--- src/rtl/arm_fetch_pkg.sv ---
// arm_fetch_pkg: shared types, constants and a saturating-add helper for the fetch queue.
package arm_fetch_pkg;
   typedef struct packed {
      logic [63:0] pc;
      logic [31:0] instr;
   } fetch_entry_t;
   localparam int INSTR_BYTES  = 4;
   localparam int FETCH_PERF_W = 32;
   function automatic logic [FETCH_PERF_W-1:0] sat_add(input logic [FETCH_PERF_W-1:0] a,
                                                       input logic [FETCH_PERF_W-1:0] b);
      logic [FETCH_PERF_W:0] s;
      s = {1'b0, a} + {1'b0, b};
      return s[FETCH_PERF_W] ? '1 : s[FETCH_PERF_W-1:0];
   endfunction
endpackage

--- src/rtl/fetch_fifo.sv ---
// fetch_fifo: DEPTH-entry circular buffer of {pc, instr} with occupancy count and a flush that empties it.
module fetch_fifo
   import arm_fetch_pkg::*;
#(
   parameter int DEPTH = 4
) (
   input  logic                       clk,
   input  logic                       reset,
   input  logic                       flush,
   input  logic                       push,
   input  logic                       pop,
   input  fetch_entry_t               wdata,
   output fetch_entry_t               rdata,
   output logic [$clog2(DEPTH+1)-1:0] count
);
   localparam int AW = $clog2(DEPTH);
   localparam int CW = $clog2(DEPTH+1);
   fetch_entry_t mem [DEPTH];
   logic [AW-1:0] rd_q, wr_q;
   logic [CW-1:0] cnt_q;
   always_ff @(posedge clk or negedge reset) begin
      if (!reset) begin
         rd_q  <= '0;
         wr_q  <= '0;
         cnt_q <= '0;
      end else if (flush) begin
         rd_q  <= '0;
         wr_q  <= '0;
         cnt_q <= '0;
      end else begin
         if (push) wr_q <= wr_q + 1'b1;
         if (pop) rd_q <= rd_q + 1'b1;
         cnt_q <= cnt_q + CW'(push) - CW'(pop);
      end
   end
   // Storage needs no reset: an empty queue never exposes it.
   always_ff @(posedge clk) begin
      if (push && !flush) mem[wr_q] <= wdata;
   end
   assign rdata = mem[rd_q];
   assign count = cnt_q;
endmodule

--- src/rtl/fetch_queue.sv ---
// fetch_queue: fetch PC, imem request and {pc, instr} buffering with valid/ready pop and redirect flush.
// Define FETCH_PERF_EN to add saturating fetched/flushed/stall counters.
module fetch_queue
   import arm_fetch_pkg::*;
#(
   parameter int           N        = 64,
   parameter int           DEPTH    = 4,
   parameter logic [N-1:0] RESET_PC = '0
) (
   input  logic                       clk,
   input  logic                       reset,
   input  logic                       redirect_valid,
   input  logic [N-1:0]               redirect_pc,
   output logic [N-1:0]               IM_addr,
   output logic                       IM_enable,
   input  logic [31:0]                IM_readData,
   input  logic                       deq_ready,
   output logic                       deq_valid,
   output logic [31:0]                deq_instr,
   output logic [N-1:0]               deq_pc,
   output logic [$clog2(DEPTH+1)-1:0] queue_count
`ifdef FETCH_PERF_EN
  ,output logic [FETCH_PERF_W-1:0]    perf_fetched,
   output logic [FETCH_PERF_W-1:0]    perf_flushed,
   output logic [FETCH_PERF_W-1:0]    perf_stall
`endif
);
   localparam int CW = $clog2(DEPTH+1);
   logic [N-1:0] fetch_pc_q, fetch_pc_d;
   fetch_entry_t head_q, head_d, rdata, wdata;
   logic push, pop, nonempty;
   fetch_fifo #(.DEPTH(DEPTH)) u_fifo (
      .clk   (clk),
      .reset (reset),
      .flush (redirect_valid),
      .push  (push),
      .pop   (pop),
      .wdata (wdata),
      .rdata (rdata),
      .count (queue_count)
   );
   // Gating push with reset keeps IM_enable low while reset is held.
   always_comb begin
      nonempty   = queue_count != '0;
      deq_valid  = nonempty & ~redirect_valid;
      pop        = deq_valid & deq_ready;
      push       = reset & ~redirect_valid & ((queue_count < CW'(DEPTH)) | pop);
      IM_enable  = push;
      IM_addr    = fetch_pc_q;
      wdata      = '{pc: 64'(fetch_pc_q), instr: IM_readData};
      head_d     = nonempty ? rdata : head_q;
      deq_instr  = head_d.instr;
      deq_pc     = head_d.pc[N-1:0];
      fetch_pc_d = redirect_valid ? (redirect_pc & ~N'(3)) :
                   push ? fetch_pc_q + N'(INSTR_BYTES) : fetch_pc_q;
   end
   always_ff @(posedge clk or negedge reset) begin
      if (!reset) begin
         fetch_pc_q <= RESET_PC;
         head_q     <= '0;
      end else begin
         fetch_pc_q <= fetch_pc_d;
         head_q     <= head_d;
      end
   end
`ifdef FETCH_PERF_EN
   logic [FETCH_PERF_W-1:0] fetched_q, flushed_q, stall_q;
   always_ff @(posedge clk or negedge reset) begin
      if (!reset) begin
         fetched_q <= '0;
         flushed_q <= '0;
         stall_q   <= '0;
      end else begin
         fetched_q <= sat_add(fetched_q, FETCH_PERF_W'(push));
         flushed_q <= redirect_valid ? sat_add(flushed_q, FETCH_PERF_W'(queue_count)) : flushed_q;
         stall_q   <= sat_add(stall_q, FETCH_PERF_W'(deq_valid & ~deq_ready));
      end
   end
   assign perf_fetched = fetched_q;
   assign perf_flushed = flushed_q;
   assign perf_stall   = stall_q;
`endif
endmodule

--- config.mk ---
export PLATFORM = ihp-sg13g2
export DESIGN_NAME = fetch_queue
export DESIGN_NICKNAME = d
export VERILOG_FILES = /design/src/rtl/arm_fetch_pkg.sv /design/src/rtl/fetch_fifo.sv /design/src/rtl/fetch_queue.sv
export SDC_FILE = /design/constraint.sdc
export NUM_CORES = 1
export LEC_CHECK = 0
export BUFFER_PORTS_ARGS = -buffer_cell sg13g2_buf_2
export CORE_ASPECT_RATIO = 1.25
export CORE_UTILIZATION = 45
export CTS_CLUSTER_SIZE = 5
export DETAILED_ROUTE_END_ITERATION = 16
export GPL_TIMING_DRIVEN = 0
export MAX_ROUTING_LAYER = Metal4
export PLACE_DENSITY = 0.72
export SLEW_MARGIN = 20
export SYNTH_ARGS = -nofsm -noshare
export SYNTH_HDL_FRONTEND = slang
export SYNTH_HIERARCHICAL = 1
export SYNTH_SLANG_ARGS = --single-unit
export TNS_END_PERCENT = 10
--- constraint.sdc ---
create_clock -name clk -period 1.7 [get_ports clk]
set_input_delay 0.17 -clock clk [delete_from_list [all_inputs] [get_ports clk]]
set_output_delay 0.17 -clock clk [all_outputs]
set_load 0.02 [all_outputs]
# After elaboration in Yosys (flattened, before gate mapping)
# Memories as Yosys holds them, arrays and structs flattened.
# Cells that the tools add are included.
[word_totals]
reg_bits = 167
ramBits = 384
in_bits = 100
out_inout_bits = 165
elab_cells = 34
memories = 1
[mem_list]
columns = ["name", "depth", "word_bits", "rd", "rd_clocked_by_memory_dff", "write_ports", "line_no", "rtl"]
rows = [
  ["u_fifo.mem", 4, 96, 1, 0, 1, "fetch_fifo.sv:18", "fetch_entry_t mem [DEPTH];"],
]
[classes]
addsub = 5
n_lt_le_gt_ge = 1
n_mux = 10
bitwise_logic = 6
n_reduce_logical = 5
[ops]
columns = ["cell", "count"]
rows = [
  ["two-way mux 64 bit", 2],
  ["two-way mux 96 bit", 1],
  ["adder 64 x 3 -> 64 bit (second input constant)", 1],
  ["two-way mux 2 bit", 4],
  ["adder 2 x 1 -> 2 bit (second input constant)", 2],
  ["bitwise AND 1 bit", 4],
  ["nonzero test 2 bit", 2],
  ["adder 3 x 1 -> 3 bit", 1],
  ["less-than comparator 3 bit (second input constant)", 1],
  ["two-way mux 3 bit", 1],
  ["nonzero test 3 bit", 1],
  ["subtractor 3 x 1 -> 3 bit", 1],
  ["two-way mux 1 bit", 2],
  ["logical AND 1 bit", 1],
  ["logical NOT 1 bit", 1],
  ["inverter 1 bit", 1],
  ["bitwise OR 1 bit", 1],
]

# Logic depth before layout (Yosys ltp)
# Gate-level depths: netlist (run 1).
[logic_depth]
word_depth = 8
depth_mapped = 11
mapped_depth_nobuf = 6

# Cells and area by module
# The synthesis (run 1) kept the hierarchy.
[modules_own_cells]
columns = ["mod", "instances", "cells_per_inst", "area_per_inst_um2", "seq_area_each_um2"]
rows = [
  ["fetch_fifo", 1, 973, 31976.9, 19154.6],
  ["fetch_queue", 1, 617, 13094.5, 7740.2],
]

# Least setup slack after synthesis (run 1)
# Ideal clock, no wire load.
[synth_path]
kind = "input-to-reg"
startpoint = "in redirect_valid"
endpoint = "mem u_fifo/mem[0][61] (netlist name)"
setup_time_ns = 0.123
arrival_ns = 1.611
t_required_ns = 1.577
setup_slack_ns = -0.034
cell_stages = 11
path_buffers = 7
path_cell_list = "buf_2 buf_1 buf_1 nor2_1 buf_16 nand2b_2 nor3_2 buf_8 buf_16 buf_16 mux2_1"
[synth_via]
elab_chain_cells = 8
word_cells_on_any_way = 10
cone_classes = "2 x mux; 6 x bitwise; 2 x reduce/logical"
[synth_rtl]
columns = ["element", "line_no", "rtl"]
rows = [
  ["start, declared", "fetch_queue.sv:12", "input logic redirect_valid,"],
  ["inverter 1 bit *", "fetch_queue.sv:45, fetch_queue.sv:47", ""],
  ["bitwise AND 1 bit", "fetch_queue.sv:45", "deq_valid = nonempty & ~redirect_valid;"],
  ["bitwise AND 1 bit", "fetch_queue.sv:46", "pop = deq_valid & deq_ready;"],
  ["bitwise OR 1 bit", "fetch_queue.sv:47", "push = reset & ~redirect_valid & ((queue_count < CW'(DEPTH)) | pop);"],
  ["bitwise AND 1 bit *", "fetch_queue.sv:47", ""],
  ["named net IM_enable", "fetch_queue.sv:15", "output logic IM_enable,"],
  ["logical AND 1 bit *", "fetch_fifo.sv:38", "if (push && !flush) mem[wr_q] <= wdata;"],
  ["two-way mux 1 bit *", "fetch_fifo.sv:38", ""],
  ["two-way mux 1 bit (implied by the code) *", "fetch_fifo.sv:38", ""],
  ["end, declared", "fetch_fifo.sv:18", ""],
]
# The timed path passes the listed nets; every way through them passes the cells marked *.

# Final worst setup path (run 1)
[layout_path]
startpoint = "reg fetch_pc_q[26] (netlist: IM_addr[26])"
endpoint = "reg fetch_pc_q[52] (netlist: IM_addr[52])"
[layout_via]
elab_chain_cells = 3
[layout_rtl]
columns = ["element", "line_no", "rtl"]
rows = [
  ["start, declared", "fetch_queue.sv:29", "logic [N-1:0] fetch_pc_q, fetch_pc_d;"],
  ["start signal, assigned", "fetch_queue.sv:62", "fetch_pc_q <= fetch_pc_d;"],
  ["adder 64 x 3 -> 64 bit", "fetch_queue.sv:55", "push ? fetch_pc_q + N'(INSTR_BYTES) : fetch_pc_q;"],
  ["two-way mux 64 bit", "fetch_queue.sv:55", ""],
  ["two-way mux 64 bit", "fetch_queue.sv:54", "fetch_pc_d = redirect_valid ? (redirect_pc & ~N'(3)) :"],
]
# No other way between the ends. The select of a mux whose other input is x is not followed.
# A chain may end at the register's enable or synchronous reset.

==> results of run 1 <==
cell usage after synthesis, drive strengths merged, types with 16 or more instances:
library cell  instances
o21ai                56
mux4                 96
xor2                 16
mux2                490
buf                 109
inv                  16
nand2                77
xnor2                52
nor3                 38
dfrbpq              549
nand4                17
nor2                 22
state kept, by name, summed over array words and instances (netlist names):
signal,count
head_q,96
u_fifo/wr_q,2
u_fifo/rd_q,2
u_fifo/mem,384
IM_addr,62
u_fifo/count,3
metrics by stage:
step / setup slack [ns] / hold slack (ns) / setup TNS, ns
2_1_floorplan: 0.0998 / 0.267 / 0
3_3_place_gp: -2.28 / 0.301 / -1062.47
3_5_place_dp: -1.72 / 0.294 / -544.88
4_1_cts: -0.0587 / 0.00122 / -0.344
5_1_grt: -0.131 / 0.00256 / -2.24
6_report: -0.00973 / 0.0541 / -0.00973
layer usage:
metal | global-route usage [%] | part of all wire, % | vias to the layer above
Metal5 | - | 0 | -
Metal1 | - | - | 8077
Metal2 | 24.4 | 52 | 7405
Metal4 | 0.277 | 2.4 | 0
Metal3 | 16.8 | 46 | 290
critical path: cells and delay by family, from the launching register on:
kind            cells  cell delay [ns]
simple gates        4             0.62
xor+xnor            1             0.11
buf+inv             4             0.51
flops               1             0.20
compound gates      1             0.12
where the power goes:
| group | switching, mW | internal [mW] | total [mW] |
|---|---|---|---|
| logic | 3.35 | 4.19 | 7.54 |
| clock network | 4.50 | 11.0 | 15.5 |
| registers | 0.967 | 21.6 | 22.5 |
| total | 8.82 | 36.7 | 45.6 |
path summary, 6_finish.rpt:
kind / to / depth (start not counted) / slack, ns
max in group asynchronous: IM_addr[63]$_DFFE_PN0P_ / 5 / 0.62
worst min-delay path: u_fifo/mem[1][8]$_DFFE_PP_ / 2 / 0.05
worst max register to register: IM_addr[52]$_DFFE_PN0P_ / 10 / -0.01
worst min register to register: head_q[14]$_DFF_PN0_ / 1 / 0.31
worst max-delay path: IM_addr[52]$_DFFE_PN0P_ / 10 / -0.01
min in group asynchronous: u_fifo/wr_q[1]$_DFFE_PN0P_ / 2 / 0.19
final cells by class:
| type | instances | area share (%) |
|---|---|---|
| tie cells | 394 | 4.70 |
| clock buffers | 129 | 9.61 |
| inverters | 16 | 0.143 |
| clock inverters | 1 | 0.00894 |
| plain buffers | 109 | 4.13 |
| flip-flops and latches | 549 | 44.2 |
| repair buffers | 527 | 10.6 |
| multi-input cells | 914 | 26.6 |
| diodes | 1 | 0.00894 |
cells by family after synthesis:
family,share of synthesized area (%)
AO/OA/AOI/OAI,1.20
other,0.0322
buffers and inverters,4.93
XOR/XNOR,2.19
flip-flops,59.7
AND/OR/NAND/NOR,4.04
multiplexers,27.9
what timing repair did:
action / 4_1_cts / 5_1_grt
gates resized for setup: 226 / 109
endpoints found under the setup margin: 570 / 307
hold buffers: 77 / 1
setup buffers: 17 / 36
endpoints found under the hold margin: 94 / 1
pin swaps: 17 / 23
==> impl_metrics.env, run 1 <==
export IMPL_ys_warn_count=4
export IMPL_skew_ns=0.00856
export IMPL_clock_sink_count=549
export IMPL_cts_buffers=127
export IMPL_ys_ff_latch=549
export IMPL_port_buffers=259
export IMPL_die_area_sq_um=124000
export IMPL_fmax_mhz=585
export IMPL_slew_headroom_pct=83.4
export IMPL_insertion_delay_ns=0.34
export IMPL_gr_total_overflow=0
export IMPL_crit_fanout=8
export IMPL_crit_path_cell_trace="buf_4 > and4_1 > and2_1 > buf_2 > nand3_1 > buf_4 > buf_4 > nor3_2 > xnor2_1 > o21ai_1"
export IMPL_p_leak_nw=3030
export IMPL_startpoint_type="flop"
export IMPL_drc_errors=0
export IMPL_path_clk_slew_ns=0.02
export IMPL_area_growth_pct=35.1
export IMPL_finalCritPeriodShare_pct=101
export IMPL_finalPower_mw=45.6
export IMPL_multiInputGateArea_sq_um=16200
export IMPL_root_buffer="buf_16"
export IMPL_hold_viol=0
export IMPL_critical_path_startpoint="IM_addr[26]$_DFFE_PN0P_"
export IMPL_critPathSlowestCell="dfrbpq_1"
export IMPL_yosysTopAreaCell="dfrbpq_1"
export IMPL_cap_viol_max_count=0
export IMPL_grt_pass1_wl_um=143000
export IMPL_nWellTaps=0
export IMPL_fp_row_count=93
export IMPL_final_antenna_net_count=0
export IMPL_synth_area_leaders="dfrbpq_1, mux2_1, mux4_1"
export IMPL_syn_area_per_cell_sq_um=28.3
export IMPL_place_area_sq_um=51300
export IMPL_register_area_sq_um=26900
export IMPL_yosysSeqAreaShare_pct=59.7
export IMPL_drv_fanout=1
export IMPL_cts_buffer_depth=3
export IMPL_start_util_pct=45.3
export IMPL_layout_min_cycle_time_ns=1.71
export IMPL_die_w_um=318
export IMPL_setup_viol=1
export IMPL_dr_total_vias=15772
export IMPL_worstReg2RegStart="IM_addr[26]$_DFFE_PN0P_"
export IMPL_wl_metal4_um=2400
export IMPL_core_sq_um=99400
export IMPL_p_per_area_nw_per_um2=748
export IMPL_layout_commonest_cell="dfrbpq_1"
export IMPL_drive_gt1_share_pct=25.0
export IMPL_fill_cells=4414
export IMPL_mostFrequentLayoutCells="dfrbpq_1, mux2_1, tiehi"
export IMPL_netlist_instances=1590
export IMPL_cp_data_arrival_time_ns=1.91
export IMPL_antenna_found_initial=1
export IMPL_final_nets=2738
export IMPL_peakVddDrop_uv=17300
export IMPL_die_y_um=389
export IMPL_routed_wl_metal3_um=45100
export IMPL_violations="max-fanout violations, negative setup slack"
export IMPL_metal2Wirelength_um=51400
export IMPL_gp_congestion=0.687
export IMPL_drtIter0Drc=649
export IMPL_htreeDepth=4
export IMPL_min_path_type="in -> reg"
export IMPL_ios=265
export IMPL_worstPathRequired_ns=1.90
export IMPL_critPathMaxStageDelay_ns=0.20
export IMPL_drt_total_wl_um=98900
export IMPL_cts_tree="built"
export IMPL_final_area_sq_um=60900
export IMPL_path_common_cell="buf_4"
export IMPL_grt_use_total_pct=14.1
export IMPL_worstSetupEndpointType="flop"
export IMPL_tightestPinTransition_ns=0.417
export IMPL_grt_max_degree=17
export IMPL_vias_per_cell=5.97
export IMPL_outcome="complete, but fails checks"
export IMPL_syn_cell_area_sq_um=45100
export IMPL_dp_cells=2380
export IMPL_wl_per_cell_um=37.5
export IMPL_slew_viol_final=0
export IMPL_hp_start="IM_readData[8]"
export IMPL_rsz0062_at_grt="yes"
export IMPL_grt_pass1_vias=17315
export IMPL_hpwl_um=74000
export IMPL_final_cells=2640
export IMPL_drt_pass1_iter_count=5
export IMPL_fin_ws_ns=-0.00973
export IMPL_ys_flop_type="dfrbpq_1"
export IMPL_fin_util_pct=61.3
export IMPL_ys_types=35
export IMPL_synth_top_area_share_pct=59.7
export IMPL_path_class="reg -> reg"
(Power assumes the default switching activity.)
==> run 2, diff against run 1 <==
--- a/config.mk
+++ b/config.mk
@@ -5,6 +5,7 @@
 export SDC_FILE = /design/constraint.sdc
 export NUM_CORES = 1
 export LEC_CHECK = 0
+export ABC_AREA = 1
 export BUFFER_PORTS_ARGS = -buffer_cell sg13g2_buf_2
 export CORE_ASPECT_RATIO = 1.25
 export CORE_UTILIZATION = 45
==> run 2 against run 1 <==
The flow still finishes with violations (max-fanout violations, negative setup slack). Worst hold slack got worse by 0.021 ns. Via count rose by 43%. First-iteration DRC count rose by 150%. Sequential share of layout area fell by 2.1 points. Final cell count rose by 40%. Clock skew rose by 0.0073 ns. Core utilization rose by 2.6 points. Fmax fell by 40%. Total power rose by 13%. Critical endpoint is now IM_addr[57]$_DFFE_PN0P_. Largest power group unchanged.
==> impl_metrics.env, run 2 <==
export IMPL_largest_register="u_fifo/mem"
export IMPL_netlist_instances=2567
export IMPL_gp_congestion=0.744
export IMPL_htreeDepth=4
export IMPL_ys_warn_count=4
export IMPL_drt_total_wl_um=123000
export IMPL_insertion_delay_ns=0.35
export IMPL_yosysTopAreaCell="dfrbpq_1"
export IMPL_seq_power_share_pct=46.8
export IMPL_die_w_um=320
export IMPL_clock_sink_count=549
export IMPL_peakVddDrop_uv=18300
export IMPL_synth_most_common_cell="nand2_1"
export IMPL_cts_tree="built"
export IMPL_place_area_sq_um=52400
export IMPL_cap_viol_max_count=0
export IMPL_reg2reg_to="IM_addr[57]$_DFFE_PN0P_"
export IMPL_syn_area_per_cell_sq_um=17.8
export IMPL_layout_commonest_cell="nand2_1"
export IMPL_grt_metal4_usage_pct=0.530
export IMPL_ys_types=29
export IMPL_outcome="complete, but fails checks"
export IMPL_worstPathRequired_ns=1.92
export IMPL_grt_use_total_pct=16.8
export IMPL_cts_buffer_depth=3
export IMPL_p_per_area_nw_per_um2=805
export IMPL_fin_util_pct=63.9
export IMPL_gr_total_overflow=0
export IMPL_worstReg2RegStart="IM_addr[3]$_DFFE_PN0P_"
export IMPL_metal3_usage_pct=20.7
export IMPL_area_growth_pct=39.8
export IMPL_vias_per_cell=6.11
export IMPL_final_antenna_net_count=0
export IMPL_ys_flop_type="dfrbpq_1"
export IMPL_drt_pass1_iter_count=5
export IMPL_grt_busiest_layer="Metal2"
export IMPL_largest_register_ffs=384
export IMPL_path_clk_slew_ns=0.02
export IMPL_die_y_um=391
export IMPL_dr_total_vias=22513
export IMPL_crit_path_cell_trace="nand2_2 > nor3_2 > nand4_1 > nor3_2 > nand4_1 > nor3_2 > nand4_1 > nor3_2 > nand4_1 > nor3_2 > nand3_1 > nor3_2 > nand3_1 > buf_4 > nor2_2 > nand3_1 > buf_1 > nand2_2 > o21ai_1"
export IMPL_grt_max_degree=17
export IMPL_drtIter0Drc=1621
export IMPL_slew_viol_final=0
export IMPL_fp_row_count=93
export IMPL_grt_pass1_wl_um=175000
export IMPL_die_area_sq_um=125000
export IMPL_wl_per_cell_um=33.5
export IMPL_p_comb_share_pct=22.6
export IMPL_reg2regPathDepth=19
export IMPL_drc_errors=0
export IMPL_crit_fanout=5
export IMPL_slew_headroom_pct=86.2
export IMPL_final_nets=3766
export IMPL_worstSetupEndpointType="flop"
export IMPL_hp_start="redirect_pc[22]"
export IMPL_fmax_mhz=351
export IMPL_synth_area_leaders="dfrbpq_1, nand2_1, o21ai_1"
export IMPL_critPathMaxStageDelay_ns=0.19
export IMPL_syn_cell_area_sq_um=45700
export IMPL_drv_fanout=1
export IMPL_startpoint_type="flop"
export IMPL_ys_top_cells_by_count="nand2_1, dfrbpq_1, o21ai_1"
export IMPL_final_area_sq_um=63900
export IMPL_place_ws_ns=-2.42
export IMPL_min_path_type="in -> reg"
export IMPL_hold_viol=0
export IMPL_ys_ff_latch=549
export IMPL_hpwl_um=88000
export IMPL_p_switching_mw=12.1
export IMPL_core_sq_um=100000
export IMPL_yosysSeqAreaShare_pct=58.8
export IMPL_synth_top_area_share_pct=58.8
export IMPL_drive_gt1_share_pct=22.7
export IMPL_rsz0062_at_grt="yes"
export IMPL_finalCritPeriodShare_pct=168
export IMPL_cp_data_arrival_time_ns=3.07
export IMPL_mostFrequentLayoutCells="nand2_1, dfrbpq_1, o21ai_1"
export IMPL_min_path_cells=3
export IMPL_fill_cells=4581
export IMPL_setup_viol=392
export IMPL_fin_ws_ns=-1.15
export IMPL_register_area_sq_um=26900
export IMPL_cts_buffers=127
export IMPL_p_int_mw=39.3
export IMPL_layout_min_cycle_time_ns=2.85
export IMPL_antenna_found_initial=0
export IMPL_violations="max-fanout violations, negative setup slack"
export IMPL_path_class="reg -> reg"
export IMPL_skew_ns=0.0158
export IMPL_path_common_cell="nor3_2"
export IMPL_p_sw_share_pct=23.6
export IMPL_r2r_slack_ns=-1.15
export IMPL_grt_pass1_vias=22799
export IMPL_use_metal2_pct=28.2
export IMPL_tightestPinTransition_ns=0.345
export IMPL_start_util_pct=45.7
export IMPL_diodes=0
export IMPL_p_leak_nw=2870
export IMPL_pwr_share_clk_pct=30.6
export IMPL_nWellTaps=0
export IMPL_ios=265
export IMPL_critPathSlowestCell="dfrbpq_2"
export IMPL_port_buffers=260
export IMPL_holdWs_ns=0.0331
export IMPL_multiInputGateArea_sq_um=15700
export IMPL_whs_endpoint="IM_addr[22]$_DFFE_PN0P_"
export IMPL_root_buffer="buf_16"
==> run 2: metal layers <==
metal / vias to the layer above / wire length (um)
Metal1: 11019 / -
Metal4: 0 / 6450
Metal2: 10615 / 59700
Metal5: - / 0
Metal3: 879 / 57300
==> run 2: power groups by stage <==
stage | Clock (mW) | Combinational [mW] | Sequential (mW)
global placement | 0 | 9.14 | 24.1
CTS | 15.7 | 10.3 | 24.0
floorplan | 0 | 5.82 | 23.9
global route | 16.2 | 12.6 | 24.3
detailed placement | 0 | 9.60 | 24.1
finish | 15.7 | 11.6 | 24.1
==> run 2: what timing repair did <==
action,CTS,global route
hold buffers,6,12
setup buffers,97,52
setup endpoints to repair,601,549
pin swaps,26,69
gates resized for setup,273,419
endpoints found under the hold margin,9,12
==> run 2: kinds of logic after synthesis <==
group	share of synthesized area [%]
AO/OA/AOI/OAI	16.5
AND/OR/NAND/NOR	12.5
flip-flops	58.8
buffers and inverters	7.32
multiplexers	3.81
XOR/XNOR	1.05
other	0.0317
==> run 2: cell type report <==
| class | count | share of cell area (%) |
|---|---|---|
| inverter | 149 | 1.35 |
| sequential | 549 | 42.1 |
| buffer | 186 | 5.15 |
| tie | 388 | 4.40 |
| timing repair buffer | 585 | 13.0 |
| multi-input combinational | 1680 | 24.6 |
| clock buffer | 147 | 9.35 |
| clock inverter | 1 | 0.00851 |
==> run 2: critical path, delay by kind of cell (launching register included) <==
kind	cells	cell delay, ns
AO/OA/AOI/OAI	1	0.05
buffers and inverters	2	0.25
flip-flops	1	0.19
AND/OR/NAND/NOR	16	2.24
==> run 2: worst max path at each step <==
stage	from	to	slack, ns	cells past startpoint
global route	IM_addr[3]$_DFFE_PN0P_	IM_addr[58]$_DFFE_PN0P_	-1.35	19
global placement	reset	u_fifo/mem[0][39]$_DFFE_PP_	-2.25	15
floorplan	IM_addr[3]$_DFFE_PN0P_	IM_addr[47]$_DFFE_PN0P_	-0.89	15
detailed placement	reset	u_fifo/mem[0][59]$_DFFE_PP_	-2.42	22
CTS	IM_addr[2]$_DFFE_PN0P_	IM_addr[62]$_DFFE_PN0P_	-1.35	20
finish	IM_addr[3]$_DFFE_PN0P_	IM_addr[57]$_DFFE_PN0P_	-1.15	19
==> run 2: stage by stage <==
| stage | setup TNS [ns] | instances | power (mW) |
|---|---|---|---|
| 3_3_place_gp | -1113.93 | 3213 | 33.2 |
| 5_1_grt | -115.83 | 3685 | 53.1 |
| 3_5_place_dp | -1020.52 | 3418 | 33.7 |
| 4_1_cts | -116.67 | 3666 | 50.0 |
| 2_1_floorplan | -21.40 | 2953 | 29.7 |
| 6_report | -49.97 | 3685 | 51.5 |
